===== src/rtl/rrpe_pkg.sv =====
// Shared constants and helpers for the round-robin priority encoder.
// Optional request masking is enabled by defining RRPE_MASK_EN.
package rrpe_pkg;

    localparam int MODE_FIXED = 0;
    localparam int MODE_RR    = 1;

    // Index width for an n-entry request vector, never narrower than one bit.
    function automatic int idx_w(input int n);
        return (n > 1) ? $clog2(n) : 1;
    endfunction

    // Next index after idx, wrapping at n rather than at a power of two.
    function automatic int wrap_inc(input int idx, input int n);
        return (idx + 1 >= n) ? 0 : idx + 1;
    endfunction

endpackage


===== src/rtl/rrpe_pick.sv =====
// Combinational picker: selects one index from a request vector.
// Fixed mode picks the highest set bit. Round-robin mode picks the first
// set bit found when scanning upward from start_i with wrap modulo N.
// The round-robin search doubles the vector, rotates it so that start_i
// lands at bit 0, and scans upward from there.
module rrpe_pick
    import rrpe_pkg::*;
#(
    parameter  int N = 8,
    localparam int W = idx_w(N)
) (
    input  logic [N-1:0] req_i,
    input  logic [W-1:0] start_i,
    input  logic         mode_i,
    output logic         found_o,
    output logic [W-1:0] idx_o,
    output logic         multi_o
);

    localparam int WP = W + 1;

    logic [2*N-1:0] dblReq;
    logic [N-1:0]   rotReq;
    logic [W-1:0]   rotOffset;
    logic [W-1:0]   fixIdx;
    logic [WP-1:0]  rrSum;

    assign dblReq = {req_i, req_i};

    // Rotate the doubled vector so that rotReq[0] is the request at start_i.
    always_comb begin
        rotReq = '0;
        for (int k = 0; k < N; k++) begin
            rotReq[k] = dblReq[{1'b0, start_i} + WP'(k)];
        end
    end

    // Find the lowest set bit of the rotated vector, which is the distance from start_i.
    always_comb begin
        rotOffset = '0;
        for (int k = N - 1; k >= 0; k--) begin
            if (rotReq[k]) begin
                rotOffset = W'(k);
            end
        end
    end

    // Find the highest set bit of the unrotated vector for fixed priority.
    always_comb begin
        fixIdx = '0;
        for (int k = 0; k < N; k++) begin
            if (req_i[k]) begin
                fixIdx = W'(k);
            end
        end
    end

    // Map the rotated offset back to an absolute index, wrapping modulo N.
    always_comb begin
        rrSum = {1'b0, start_i} + {1'b0, rotOffset};
        if (rrSum >= WP'(N)) begin
            rrSum = rrSum - WP'(N);
        end
    end

    assign found_o = |req_i;
    assign multi_o = |(req_i & (req_i - N'(1)));
    assign idx_o   = mode_i ? rrSum[W-1:0] : fixIdx;

endmodule


===== src/rtl/rr_priority_encoder.sv =====
// Registered N-input priority encoder with a valid/ready output handshake.
// MODE selects fixed priority (highest index wins) or round-robin.
// When RRPE_MASK_EN is defined, the port req_mask_i is added and masked
// requests are removed before picking.
module rr_priority_encoder
    import rrpe_pkg::*;
#(
    parameter  int N    = 8,
    parameter  int MODE = 1,
    localparam int W    = idx_w(N)
) (
    input  logic         clk,
    input  logic         rst,
    input  logic [N-1:0] req_i,
`ifdef RRPE_MASK_EN
    input  logic [N-1:0] req_mask_i,
`endif
    input  logic         out_ready,
    output logic         out_valid,
    output logic [W-1:0] out_idx,
    output logic         out_multi
);

    localparam logic IS_RR = (MODE == MODE_RR);

    logic         valid_q, valid_d;
    logic [W-1:0] idx_q, idx_d;
    logic         multi_q, multi_d;
    logic [W-1:0] ptr_q, ptr_d;

    logic [N-1:0] reqEff;
    logic         loadEn;
    logic [W-1:0] startIdx;
    logic         pickFound;
    logic [W-1:0] pickIdx;
    logic         pickMulti;

`ifdef RRPE_MASK_EN
    assign reqEff = req_i & ~req_mask_i;
`else
    assign reqEff = req_i;
`endif

    assign loadEn   = !valid_q || out_ready;
    assign startIdx = W'(wrap_inc(int'(ptr_q), N));

    rrpe_pick #(
        .N(N)
    ) u_pick (
        .req_i   (reqEff),
        .start_i (startIdx),
        .mode_i  (IS_RR),
        .found_o (pickFound),
        .idx_o   (pickIdx),
        .multi_o (pickMulti)
    );

    // Load a new grant when the output slot is free or being consumed; otherwise hold.
    always_comb begin
        valid_d = valid_q;
        idx_d   = idx_q;
        multi_d = multi_q;
        ptr_d   = ptr_q;
        if (loadEn) begin
            if (pickFound) begin
                valid_d = 1'b1;
                idx_d   = pickIdx;
                multi_d = pickMulti;
                if (IS_RR) begin
                    ptr_d = pickIdx;
                end
            end else begin
                valid_d = 1'b0;
            end
        end
    end

    // Output register and round-robin pointer; reset discards any pending grant.
    always_ff @(posedge clk) begin
        if (rst) begin
            valid_q <= 1'b0;
            idx_q   <= '0;
            multi_q <= 1'b0;
            ptr_q   <= W'(N - 1);
        end else begin
            valid_q <= valid_d;
            idx_q   <= idx_d;
            multi_q <= multi_d;
            ptr_q   <= ptr_d;
        end
    end

    assign out_valid = valid_q;
    assign out_idx   = idx_q;
    assign out_multi = multi_q;

endmodule


===== config.mk =====
export PLATFORM = ihp-sg13g2
export DESIGN_NAME = rr_priority_encoder
export DESIGN_NICKNAME = d
export VERILOG_FILES = /design/src/rtl/rrpe_pkg.sv /design/src/rtl/rrpe_pick.sv /design/src/rtl/rr_priority_encoder.sv
export SDC_FILE = /design/constraint.sdc
export NUM_CORES = 1
export LEC_CHECK = 0
export ABC_AREA = 1
export BUFFER_PORTS_ARGS = -buffer_cell sg13g2_buf_1
export CAP_MARGIN = 0
export CELL_PAD_IN_SITES_DETAIL_PLACEMENT = 0
export CELL_PAD_IN_SITES_GLOBAL_PLACEMENT = 1
export CORE_ASPECT_RATIO = 1.2
export CORE_MARGIN = 22
export CORE_UTILIZATION = 40
export DETAILED_ROUTE_END_ITERATION = 8
export PLACE_DENSITY_LB_ADDON = 0.12
export SYNTH_ARGS = -nofsm -noshare
export SYNTH_HDL_FRONTEND = slang
export SYNTH_HIERARCHICAL = 1
export SYNTH_SLANG_ARGS = --single-unit

===== constraint.sdc =====
create_clock -name clk -period 4 [get_ports clk]
set_input_delay 0.2 -clock clk [delete_from_list [all_inputs] [get_ports clk]]
set_output_delay 0.2 -clock clk [all_outputs]
set_load 0.02 [all_outputs]

; Word-level counts from Yosys, hierarchy flattened
; Cells that the tools add are included.
; W data, S select, Z words.
[word_totals]
register_bits = 8
input_bits = 11
output_inout_bits = 5
elab_cells = 58
[classes]
addsub = 11
n_lt_le_gt_ge = 10
muxes = 27
n_bitwise = 1
n_reduce_logical = 5
[ops]
columns = cell, n
row1 = $lt A4 B5 Y1 const B, 7
row2 = $mux W3, 10
row3 = $bmux W1 S4, 7
row4 = $add A3 B3 Y4 const B, 4
row5 = $reduce_or A8 Y1, 2
row6 = $mux W1, 9
row7 = $add A3 B1 Y4 const B, 2
row8 = $add A3 B2 Y4 const B, 2
row9 = $and A8 B8 Y8, 1
row10 = $ge A4 B4 Y1 const B, 2
row11 = $sub A8 B1 Y8 const B, 1
row12 = $lt A3 B5 Y1 const B, 1
row13 = $add A3 B3 Y4, 1
row14 = $bmux W1 S3, 1
row15 = $sub A3 B1 Y3 const B, 1
row16 = $reduce_and A2 Y1, 1
row17 = $logic_not A1 Y1, 1
row18 = $logic_or A1 B1 Y1, 1

; Logic depth before layout (Yosys ltp)
; Gate-level depths: netlist of the first run.
[logic_depth]
ltp_word = 17
depth_mapped = 21
ltp_nobuf = 21

; Modules after synthesis
; The synthesis of the first run kept the hierarchy.
[modules_own_cells]
columns = mod, instances, cells_per_inst, area_each_um2, seq_area_each_um2
row1 = rrpe_pick, 1, 157, 1373.5, 0.0
row2 = rr_priority_encoder, 1, 36, 638.7, 391.9

; Worst setup path after synthesis of the first run
; No wires, ideal clock.
[synth_timing]
path_kind = flip-flop to flip-flop
from = register ptr_q[0]
to = register idx_q[2], in the netlist out_idx[2]
setup_ps = 124
t_arrival_ps = 1706
t_required_ps = 3876
setup_slack_ps = 2170
path_stages_with_launch = 18
n_path_buf = 1
period_less_slack_ps = 1830
path_cell_list = dfrbpq_1 -> xor2_1 -> buf_8 -> xor2_1 -> nand2_1 -> nand3_1 -> nor2b_1 -> nor2_2 -> nand2_2 -> nand2_2 -> xnor2_1 -> nand3_1 -> nand2_1 -> nand2b_2 -> nor2b_1 -> nor2b_2 -> nand3_1 -> a21oi_1
[synth_between]
elab_chain_cells = 17
word_cells_on_any_way = 38
cone_classes = 10 x add/sub / 2 x order compare / 26 x mux
[synth_lines]
columns = element, line
row1 = from (decl), rr_priority_encoder.sv:29  ; logic [W-1:0] ptr_q, ptr_d;
row2 = from (signal assigned), rr_priority_encoder.sv:84  ; ptr_q <= W'(N - 1);
row3 = from (signal assigned), rr_priority_encoder.sv:89  ; ptr_q <= ptr_d;
row4 = $add A3 B1 Y4 *, rrpe_pkg.sv:15  ; return (idx + 1 >= n) ? 0 : idx + 1;
row5 = $ge A4 B4 Y1, rrpe_pkg.sv:15
row6 = $mux W3 *, rrpe_pkg.sv:15
row7 = via startIdx[1], rr_priority_encoder.sv:33  ; logic [W-1:0] startIdx;
row8 = $add A3 B3 Y4, rrpe_pick.sv:34  ; rotReq[k] = dblReq[{1'b0, start_i} + WP'(k)];
row9 = $bmux W1 S4, rrpe_pick.sv:34
row10 = $mux W1 (not written as such), rrpe_pick.sv:34
row11 = $mux W3 (8 in series), rrpe_pick.sv:42  ; if (rotReq[k]) begin
row12 = $add A3 B3 Y4 *, rrpe_pick.sv:60  ; rrSum = {1'b0, start_i} + {1'b0, rotOffset};
row13 = $ge A4 B4 Y1 / $sub A3 B1 Y3 (equally long branches), "rrpe_pick.sv:61, rrpe_pick.sv:62"
row14 = $mux W3 *, rrpe_pick.sv:61  ; if (rrSum >= WP'(N)) begin
row15 = via pickIdx[2], rr_priority_encoder.sv:35  ; logic [W-1:0] pickIdx;
row16 = to (signal assigned), rr_priority_encoder.sv:87  ; idx_q <= idx_d;
row17 = to (decl), rr_priority_encoder.sv:27  ; logic [W-1:0] idx_q, idx_d;
; The timed path passes the listed nets; every way through them passes the cells marked *. The select of a mux whose other input is x is not followed.
; A chain may end at the register's enable or synchronous reset.

; Final worst setup path of the first run
; Ends and elaborated chain as after synthesis.

==> impl_metrics.csv, run 1 <==
group,metric,value,unit
critical_path,worst_ep_arrival_time,2.37,ns
route,wl_per_cell,17.0,um
logic_synthesis,netlist_area,0.00201,mm^2
floorplan,io_pins,16,
global_routing,grt_max_degree,9,
run_status,status,"finished, final reports clean",
logic_synthesis,synthFlopType,"dfrbpq_1",
clock_tree,ctsResizeCount,0,
worst_hold_path,hold_path_class,"in2reg",
sta,finalHoldViolations,0,
global_routing,grt_pass1_wl,6.56,mm
route,first_iter_violations,86,
critical_path,cp.required,4.04,ns
sta,fin_crit,2.33,ns
logic_synthesis,synth.ff_latch_count,8,
final_layout,area_delta_synth_final,9.38,%
floorplan,core_area,0.00486,mm^2
final_layout,nNetsFinal,236,
floorplan,initial_utilization,41.4,%
route,wirelength,3.79,mm
critical_path,start_kind,"flip-flop",
global_routing,grt_remaining_overflow,0,
clock_tree,cts_tree,"built",
sta,fmax,429,MHz
clock_tree,cts-root-buf,"buf_4",
final_layout,final_common_cell,"nand2_1",
placement,numPortBuffers,15,
logic_synthesis,syn_inst,193,
global_routing,antenna_found_initial,0,
final_layout,finalNonFillerCells,223,
critical_path,crit_path_max_fanout,7,
final_layout,drive_gt1_share,8.07,%
clock_tree,clock_sinks,8,
sta,worst_pin_slew,0.385,ns
final_layout,diodes,0,
critical_path,endpoint_kind,"flip-flop",
clock_tree,insertion_delay,0.16,ns
logic_synthesis,avgSynthCellArea,10.4,um^2
sta,rsz0062_at_grt,"false",
logic_synthesis,ys_types,25,
sta,fin_skew,0.00275,ns
floorplan,dieArea,0.0132,mm^2
clock_tree,holdBufCountCts,0,
sta,slew-limit-headroom,84.7,%
clock_tree,cts-htree-levels,1,
floorplan,rows,20,
floorplan,num_tap_cells,0,
run,maxCapViolCount,0,
critical_path,r2r_setup_slack,1.67,ns
clock_tree,cts_setup_buffers,0,
route,drcViolationCount,0,
floorplan,die_w,109,um
placement,post-place-cells,220,
placement,place_hpwl,3.34,mm
route,drtAntennaViolNets,0,
sta,finalSetupViolCount,0,
final_layout,most-common-layout-cells,"65 x nand2_1, 28 x nand3_1, 20 x inv_1",
clock_tree,cts_buffers,3,
logic_synthesis,yosysWarnings,4,
sta,finalSetupTns,0,ns
final_layout,fillers,344,
critical_path,crit_type,"reg2reg",
global_routing,grt_pass1_vias,1158,
route,drt_pass1_iterations,4,
sta,drv_slew,0,
clock_tree,cts_max_path_buffers,2,
sta,period_share,58.3,%
floorplan,die_height,122,um
route,vias,1175,
placement,place_congestion,0.483,
route,viasPerCell,5.27,
sta,drv_fanout,0,
clock_tree,clk_pin_slew,0.04,ns
logic_synthesis,ys_seq_area_share,19.5,%
global_routing,grt_usage,4.37,%
-- routing by layer --
layer | routed length, um | track usage (%) | up-vias | share of wire [%]
Metal2 | 2400 | 13.8 | 483 | 63
Metal4 | 174 | 0.345 | 0 | 4.6
Metal3 | 1220 | 4.89 | 27 | 32
Metal1 | - | - | 665 | -
Metal5 | 0 | 0 | - | 0
-- cell families after synthesis --
| group | synth area share (%) |
|---|---|
| and+or+nand+nor | 51.4 |
| buffers and inverters | 9.92 |
| AOI/OAI and AO/OA | 10.9 |
| xor gates and xnor gates | 7.94 |
| DFF | 19.5 |
| other | 0.361 |
-- state kept, by name (all words and copies together), names as in the netlist --
| name | cells |
|---|---|
| out_idx | 3 |
| ptr_q | 3 |
| out_multi | 1 |
| out_valid | 1 |
-- worst paths after layout --
check        depth (start not counted)                      end                     from
max                                 20  out_idx[2]$_SDFFE_PP0P_    ptr_q[0]$_SDFFE_PP1P_
min                                  2  out_idx[0]$_SDFFE_PP0P_                      rst
max reg2reg                         20  out_idx[2]$_SDFFE_PP0P_    ptr_q[0]$_SDFFE_PP1P_
min reg2reg                          2  out_idx[0]$_SDFFE_PP0P_  out_idx[0]$_SDFFE_PP0P_
-- critical path, cell delays in order (launching register included) --
cell and delay, ns:
dfrbpq_1 0.20, inv_1 0.13, buf_1 0.18, buf_1 0.16, buf_1 0.15, inv_1 0.12
nand2_1 0.05, nand2_1 0.07, nand2_1 0.05, nand2_1 0.07, o21ai_1 0.15, and2_1 0.16
nand2_2 0.06, xnor2_1 0.11, nand3_1 0.13, nand2_1 0.06, nand2b_2 0.04, nor2b_1 0.08
nor2b_2 0.04, nand3_1 0.11, a21oi_1 0.09
-- area by class of cell --
class	count	area, um^2	share of cell area, %
Inverter	21	120	5.44
Sequential cell	8	392	17.8
Tie cell	13	94.3	4.29
Clock buffer	3	43.5	1.98
Timing Repair Buffer	19	138	6.27
Multi-Input combinational cell	159	1410	64.2
-- cells in the mapped netlist (2+ instances only) --
library cell	count	area, um^2
buf_8	3	70.8
nor2b_1	3	27.2
nand2_2	8	87.1
and2_1	2	18.1
a21oi_1	8	72.6
inv_1	20	109
xor2_1	4	58.1
nand2_1	65	472
nor2_1	11	79.8
nand2b_1	3	27.2
o21ai_1	9	81.6
dfrbpq_1	8	392
xnor2_1	7	102
a21o_1	2	25.4
nand3_1	28	254
nor2_2	3	32.7
-- stage by stage --
step / setup slack (ns) / cell area, um^2 / hold slack (ns) / util (%)
6_report: 1.67 / 2200 / 0.234 / 45.3
5_1_grt: 1.41 / 2200 / 0.256 / 45.3
4_1_cts: 1.67 / 2200 / 0.236 / 45.3
3_5_place_dp: 1.69 / 2160 / 0.294 / 44.4
3_3_place_gp: 1.77 / 2160 / 0.288 / 44.4
2_1_floorplan: 2.17 / 2100 / 0.253 / -
Power of run 1 is left out: the tool's default activity adds up to more than one toggle a clock period on the data nets, which glitch-free logic cannot reach.
==> run 2: changes to the inputs <==
clock period = 2.2 ns   (was 4 ns; I/O delays follow)
==> run 2 against run 1 <==
  * Design area is 2.9% higher
  * Setup slack lost 1.5 ns
  * First-iteration DRC count is 10% lower
  * Highest routed layer unchanged
  * Critical path type unchanged
  * Global-route usage rose by 0.079 points
  * Register-to-register slack got worse by 1.5 ns
  * Critical path depth down 2
  * Critical endpoint is now out_idx[1]$_SDFFE_PP0P_
  * Non-clock buffer count grew 8
==> impl_metrics.csv, run 2 (same netlist as run 1, synthesis figures left out) <==
group,metric,value,unit
run_status,status,"finished, final reports clean",
clock_tree,cts_buffers,3,
sta,worst_pin_slew,0.230,ns
global_routing,grt_max_degree,9,
final_layout,area_delta_synth_final,12.5,%
sta,finalSetupViolCount,0,
final_layout,diodes,0,
floorplan,rows,20,
run,maxCapViolCount,0,
clock_tree,cts-root-buf,"buf_4",
floorplan,initial_utilization,41.4,%
placement,numPortBuffers,15,
final_layout,final_common_cell,"nand2_1",
sta,fmax,492,MHz
sta,period_share,92.4,%
floorplan,num_tap_cells,0,
final_layout,fillers,335,
floorplan,die_w,109,um
clock_tree,clk_pin_slew,0.04,ns
global_routing,grt_remaining_overflow,0,
route,drt_pass1_iterations,4,
placement,place_hpwl,3.52,mm
worst_hold_path,hold_path_class,"in2reg",
route,vias,1244,
global_routing,antenna_found_initial,0,
final_layout,drive_gt1_share,9.09,%
sta,finalSetupTns,0,ns
floorplan,core_area,0.00486,mm^2
critical_path,crit_path_max_fanout,5,
placement,place_congestion,0.483,
clock_tree,cts_max_path_buffers,2,
route,wl_per_cell,17.6,um
route,drcViolationCount,0,
sta,drv_fanout,0,
floorplan,dieArea,0.0132,mm^2
clock_tree,clock_sinks,8,
route,viasPerCell,5.39,
global_routing,grt_pass1_vias,1132,
critical_path,r2r_setup_slack,0.17,ns
critical_path,endpoint_kind,"flip-flop",
sta,rsz0062_at_grt,"false",
route,wirelength,4.06,mm
sta,fin_skew,0.000108,ns
clock_tree,insertion_delay,0.16,ns
clock_tree,cts-htree-levels,1,
final_layout,nNetsFinal,244,
sta,finalHoldViolations,0,
critical_path,start_kind,"flip-flop",
critical_path,cp.required,2.24,ns
floorplan,die_height,122,um
clock_tree,cts_tree,"built",
route,first_iter_violations,77,
final_layout,most-common-layout-cells,"65 x nand2_1, 28 x nand3_1, 25 x buf_1",
sta,slew-limit-headroom,90.8,%
floorplan,io_pins,16,
sta,drv_slew,0,
global_routing,grt_pass1_wl,6.63,mm
critical_path,worst_ep_arrival_time,2.07,ns
global_routing,grt_usage,4.45,%
route,drtAntennaViolNets,0,
critical_path,crit_type,"reg2reg",
sta,fin_crit,2.03,ns
## run 2: worst max-delay path, cell delays in order (launching register included)
cell and delay [ns]:
dfrbpq_1 0.20, xor2_1 0.17, buf_2 0.14, xor2_1 0.24
nand2_1 0.13, nand2_1 0.07, nand2_1 0.06, nand2_2 0.04
inv_1 0.03, nand2_1 0.03, nand2_1 0.04, nand2_1 0.04
nand2_1 0.07, a21oi_2 0.09, nand2_1 0.09, xor2_1 0.12
a22oi_1 0.09, nand3_1 0.15, a21oi_1 0.10
## run 2: layer usage
metal / track usage [%] / routed length [um]
Metal5: 0 / 0
Metal4: 0 / 257
Metal3: 5.18 / 1370
Metal2: 14.1 / 2440
## run 2: path summary, 6_finish.rpt
| check | startpoint | to | depth (start not counted) |
|---|---|---|---|
| max reg2reg | ptr_q[1]$_SDFFE_PP1P_ | out_idx[1]$_SDFFE_PP0P_ | 18 |
| min reg2reg | out_idx[1]$_SDFFE_PP0P_ | out_idx[1]$_SDFFE_PP0P_ | 2 |
| max | ptr_q[1]$_SDFFE_PP1P_ | out_idx[1]$_SDFFE_PP0P_ | 18 |
| min | rst | out_idx[1]$_SDFFE_PP0P_ | 2 |
## run 2: cell type report
type                       count  area, um^2  share of cell area (%)
multi-input combinational    159        1410                    62.4
sequential                     8         394                    17.4
timing repair buffer          27         200                    8.81
inverter                      21         120                    5.29
tie                           13        94.3                    4.17
clock buffer                   3        43.5                    1.92
## run 2: repair_timing
item / 4_1_cts / 5_1_grt
setup endpoints to repair: 0 / 5
endpoints found under the hold margin: 0 / 0
setup buffers: 0 / 4
gates resized for setup: 0 / 1
hold buffers: 0 / 0
## run 2: per-stage QoR
stage	cells	hold WS (ns)	util, %	area [um^2]	setup WS [ns]
2_1_floorplan	205	0.163	-	2100	0.370
3_3_place_gp	224	0.288	45.0	2190	0.127
3_5_place_dp	224	0.293	45.0	2190	0.0525
4_1_cts	227	0.154	45.9	2230	0.0387
5_1_grt	231	0.176	46.6	2260	0.00100
6_report	231	0.149	46.6	2260	0.167
Power of run 2 is left out for the same reason.
==> run 3: changes to the inputs <==
PLACE_DENSITY = 0.84   (was unset)
PLACE_DENSITY_LB_ADDON = unset   (was 0.12)
==> run 3 against run 2 <==
  * Core utilization is 0.19 points higher
  * First-iteration DRC count shrank 6.5%
  * Sequential share of layout area decreased by 0.15 points
  * Critical path depth is 2 higher
  * Cell count stayed put
  * Non-clock buffer count is the same
  * Fmax increased by 0.93%
  * Sequential cell count did not move
  * Register-to-register slack improved by 0.02 ns
  * Die area unchanged
  * Via count down 3.0%
  * Hold slack got worse by 0.0020 ns
==> impl_metrics.csv, run 3 (same netlist as run 1, synthesis figures left out) <==
group,metric,value,unit
placement,place_hpwl,3.16,mm
placement,numPortBuffers,15,
global_routing,antenna_found_initial,0,
global_routing,grt_pass1_wl,6.26,mm
clock_tree,cts-htree-levels,1,
final_layout,most-common-layout-cells,"65 x nand2_1, 28 x nand3_1, 23 x buf_1",
floorplan,die_w,109,um
sta,slew-limit-headroom,90.2,%
run_status,status,"finished, final reports clean",
placement,place_congestion,0.491,
floorplan,rows,20,
route,wirelength,3.75,mm
critical_path,cp-startpoint,"ptr_q[0]$_SDFFE_PP1P_",
sta,worst_pin_slew,0.245,ns
route,first_iter_violations,72,
critical_path,cp.required,2.24,ns
floorplan,io_pins,16,
final_layout,diodes,0,
worst_hold_path,hp-start,"rst",
critical_path,start_kind,"flip-flop",
sta,worst_hold_slack,0.147,ns
critical_path,crit_path_max_fanout,7,
route,viasPerCell,5.23,
route,vias,1207,
critical_path,ff2ff_path_depth,20,
route,drt_pass1_iterations,4,
final_layout,postLayoutCellArea,0.00227,mm^2
global_routing,grt_usage,4.15,%
critical_path,endpoint_kind,"flip-flop",
clock_tree,clock_sinks,8,
clock_tree,insertion_delay,0.16,ns
sta,fin_crit,2.01,ns
critical_path,worst_ep_arrival_time,2.05,ns
final_layout,final_common_cell,"nand2_1",
sta,finalSetupViolCount,0,
clock_tree,cts_max_path_buffers,2,
critical_path,crit_type,"reg2reg",
floorplan,dieArea,0.0132,mm^2
clock_tree,cts-root-buf,"buf_4",
global_routing,grt_max_degree,9,
floorplan,num_tap_cells,0,
sta,period_share,91.5,%
route,drcViolationCount,0,
placement,placed_area,0.00217,mm^2
sta,finalHoldViolations,0,
route,wl_per_cell,16.2,um
clock_tree,cts_tree,"built",
run,maxCapViolCount,0,
sta,drv_fanout,0,
critical_path,r2r_setup_slack,0.19,ns
final_layout,nNetsFinal,244,
route,drtAntennaViolNets,0,
clock_tree,cts_buffers,3,
sta,fmax,497,MHz
floorplan,initial_utilization,41.4,%
worst_hold_path,whs_path_depth,2,
critical_path,rr_startpoint,"ptr_q[0]$_SDFFE_PP1P_",
global_routing,grt_pass1_vias,1178,
floorplan,core_area,0.00486,mm^2
worst_hold_path,hold_path_class,"in2reg",
final_layout,drive_gt1_share,10.4,%
final_layout,area_delta_synth_final,13.0,%
floorplan,die_height,122,um
global_routing,grt_remaining_overflow,0,
clock_tree,clk_pin_slew,0.04,ns
sta,drv_slew,0,
sta,fin_skew,0.00250,ns
-- run 3: what timing repair did --
| item | in CTS | in global routing |
|---|---|---|
| resized for setup | 0 | 2 |
| setup buffers | 0 | 7 |
| setup endpoints to repair | 0 | 4 |
| hold buffers | 0 | 0 |
-- run 3: worst paths after layout --
path	end
min	out_valid$_SDFFE_PP0P_
max reg2reg	out_idx[2]$_SDFFE_PP0P_
min reg2reg	out_idx[0]$_SDFFE_PP0P_
max	out_idx[2]$_SDFFE_PP0P_
-- run 3: metal layers --
layer / routed length, um / global-route usage [%]
Metal4: 102 / 0
Metal2: 2220 / 12.4
Metal3: 1430 / 5.37
Metal5: 0 / 0
-- run 3: worst max-delay path: stages (launching register included) --
cell,delay [ns]
dfrbpq_1,0.22
xor2_1,0.15
buf_1,0.10
buf_1,0.16
inv_1,0.10
nand3_1,0.06
nand2_1,0.08
nand2_1,0.05
nand2_1,0.08
nand2_2,0.06
nand2_2,0.06
nand2_2,0.04
nand2_2,0.04
xnor2_1,0.12
nand3_1,0.13
nand2_1,0.06
nand2b_2,0.04
nor2b_1,0.08
nor2b_2,0.04
nand3_1,0.12
a21oi_1,0.09
-- run 3: per-stage QoR --
stage          TNS [ns]  worst slack [ns]  std cells  utilization [%]
6_report              0             0.186        231             46.8
4_1_cts               0            0.0657        224             45.4
5_1_grt         -0.0332           -0.0332        231             46.8
3_3_place_gp          0             0.132        221             44.6
3_5_place_dp          0             0.119        221             44.6
2_1_floorplan         0             0.370        205                -
-- run 3: cell type report --
type                       count  area [um^2]
clock buffer                   3         43.5
timing repair buffer          27          203
multi-input combinational    159         1420
fill                         332         2590
inverter                      21          122
sequential                     8          392
tie                           13         94.3
Power of run 3 is left out for the same reason.
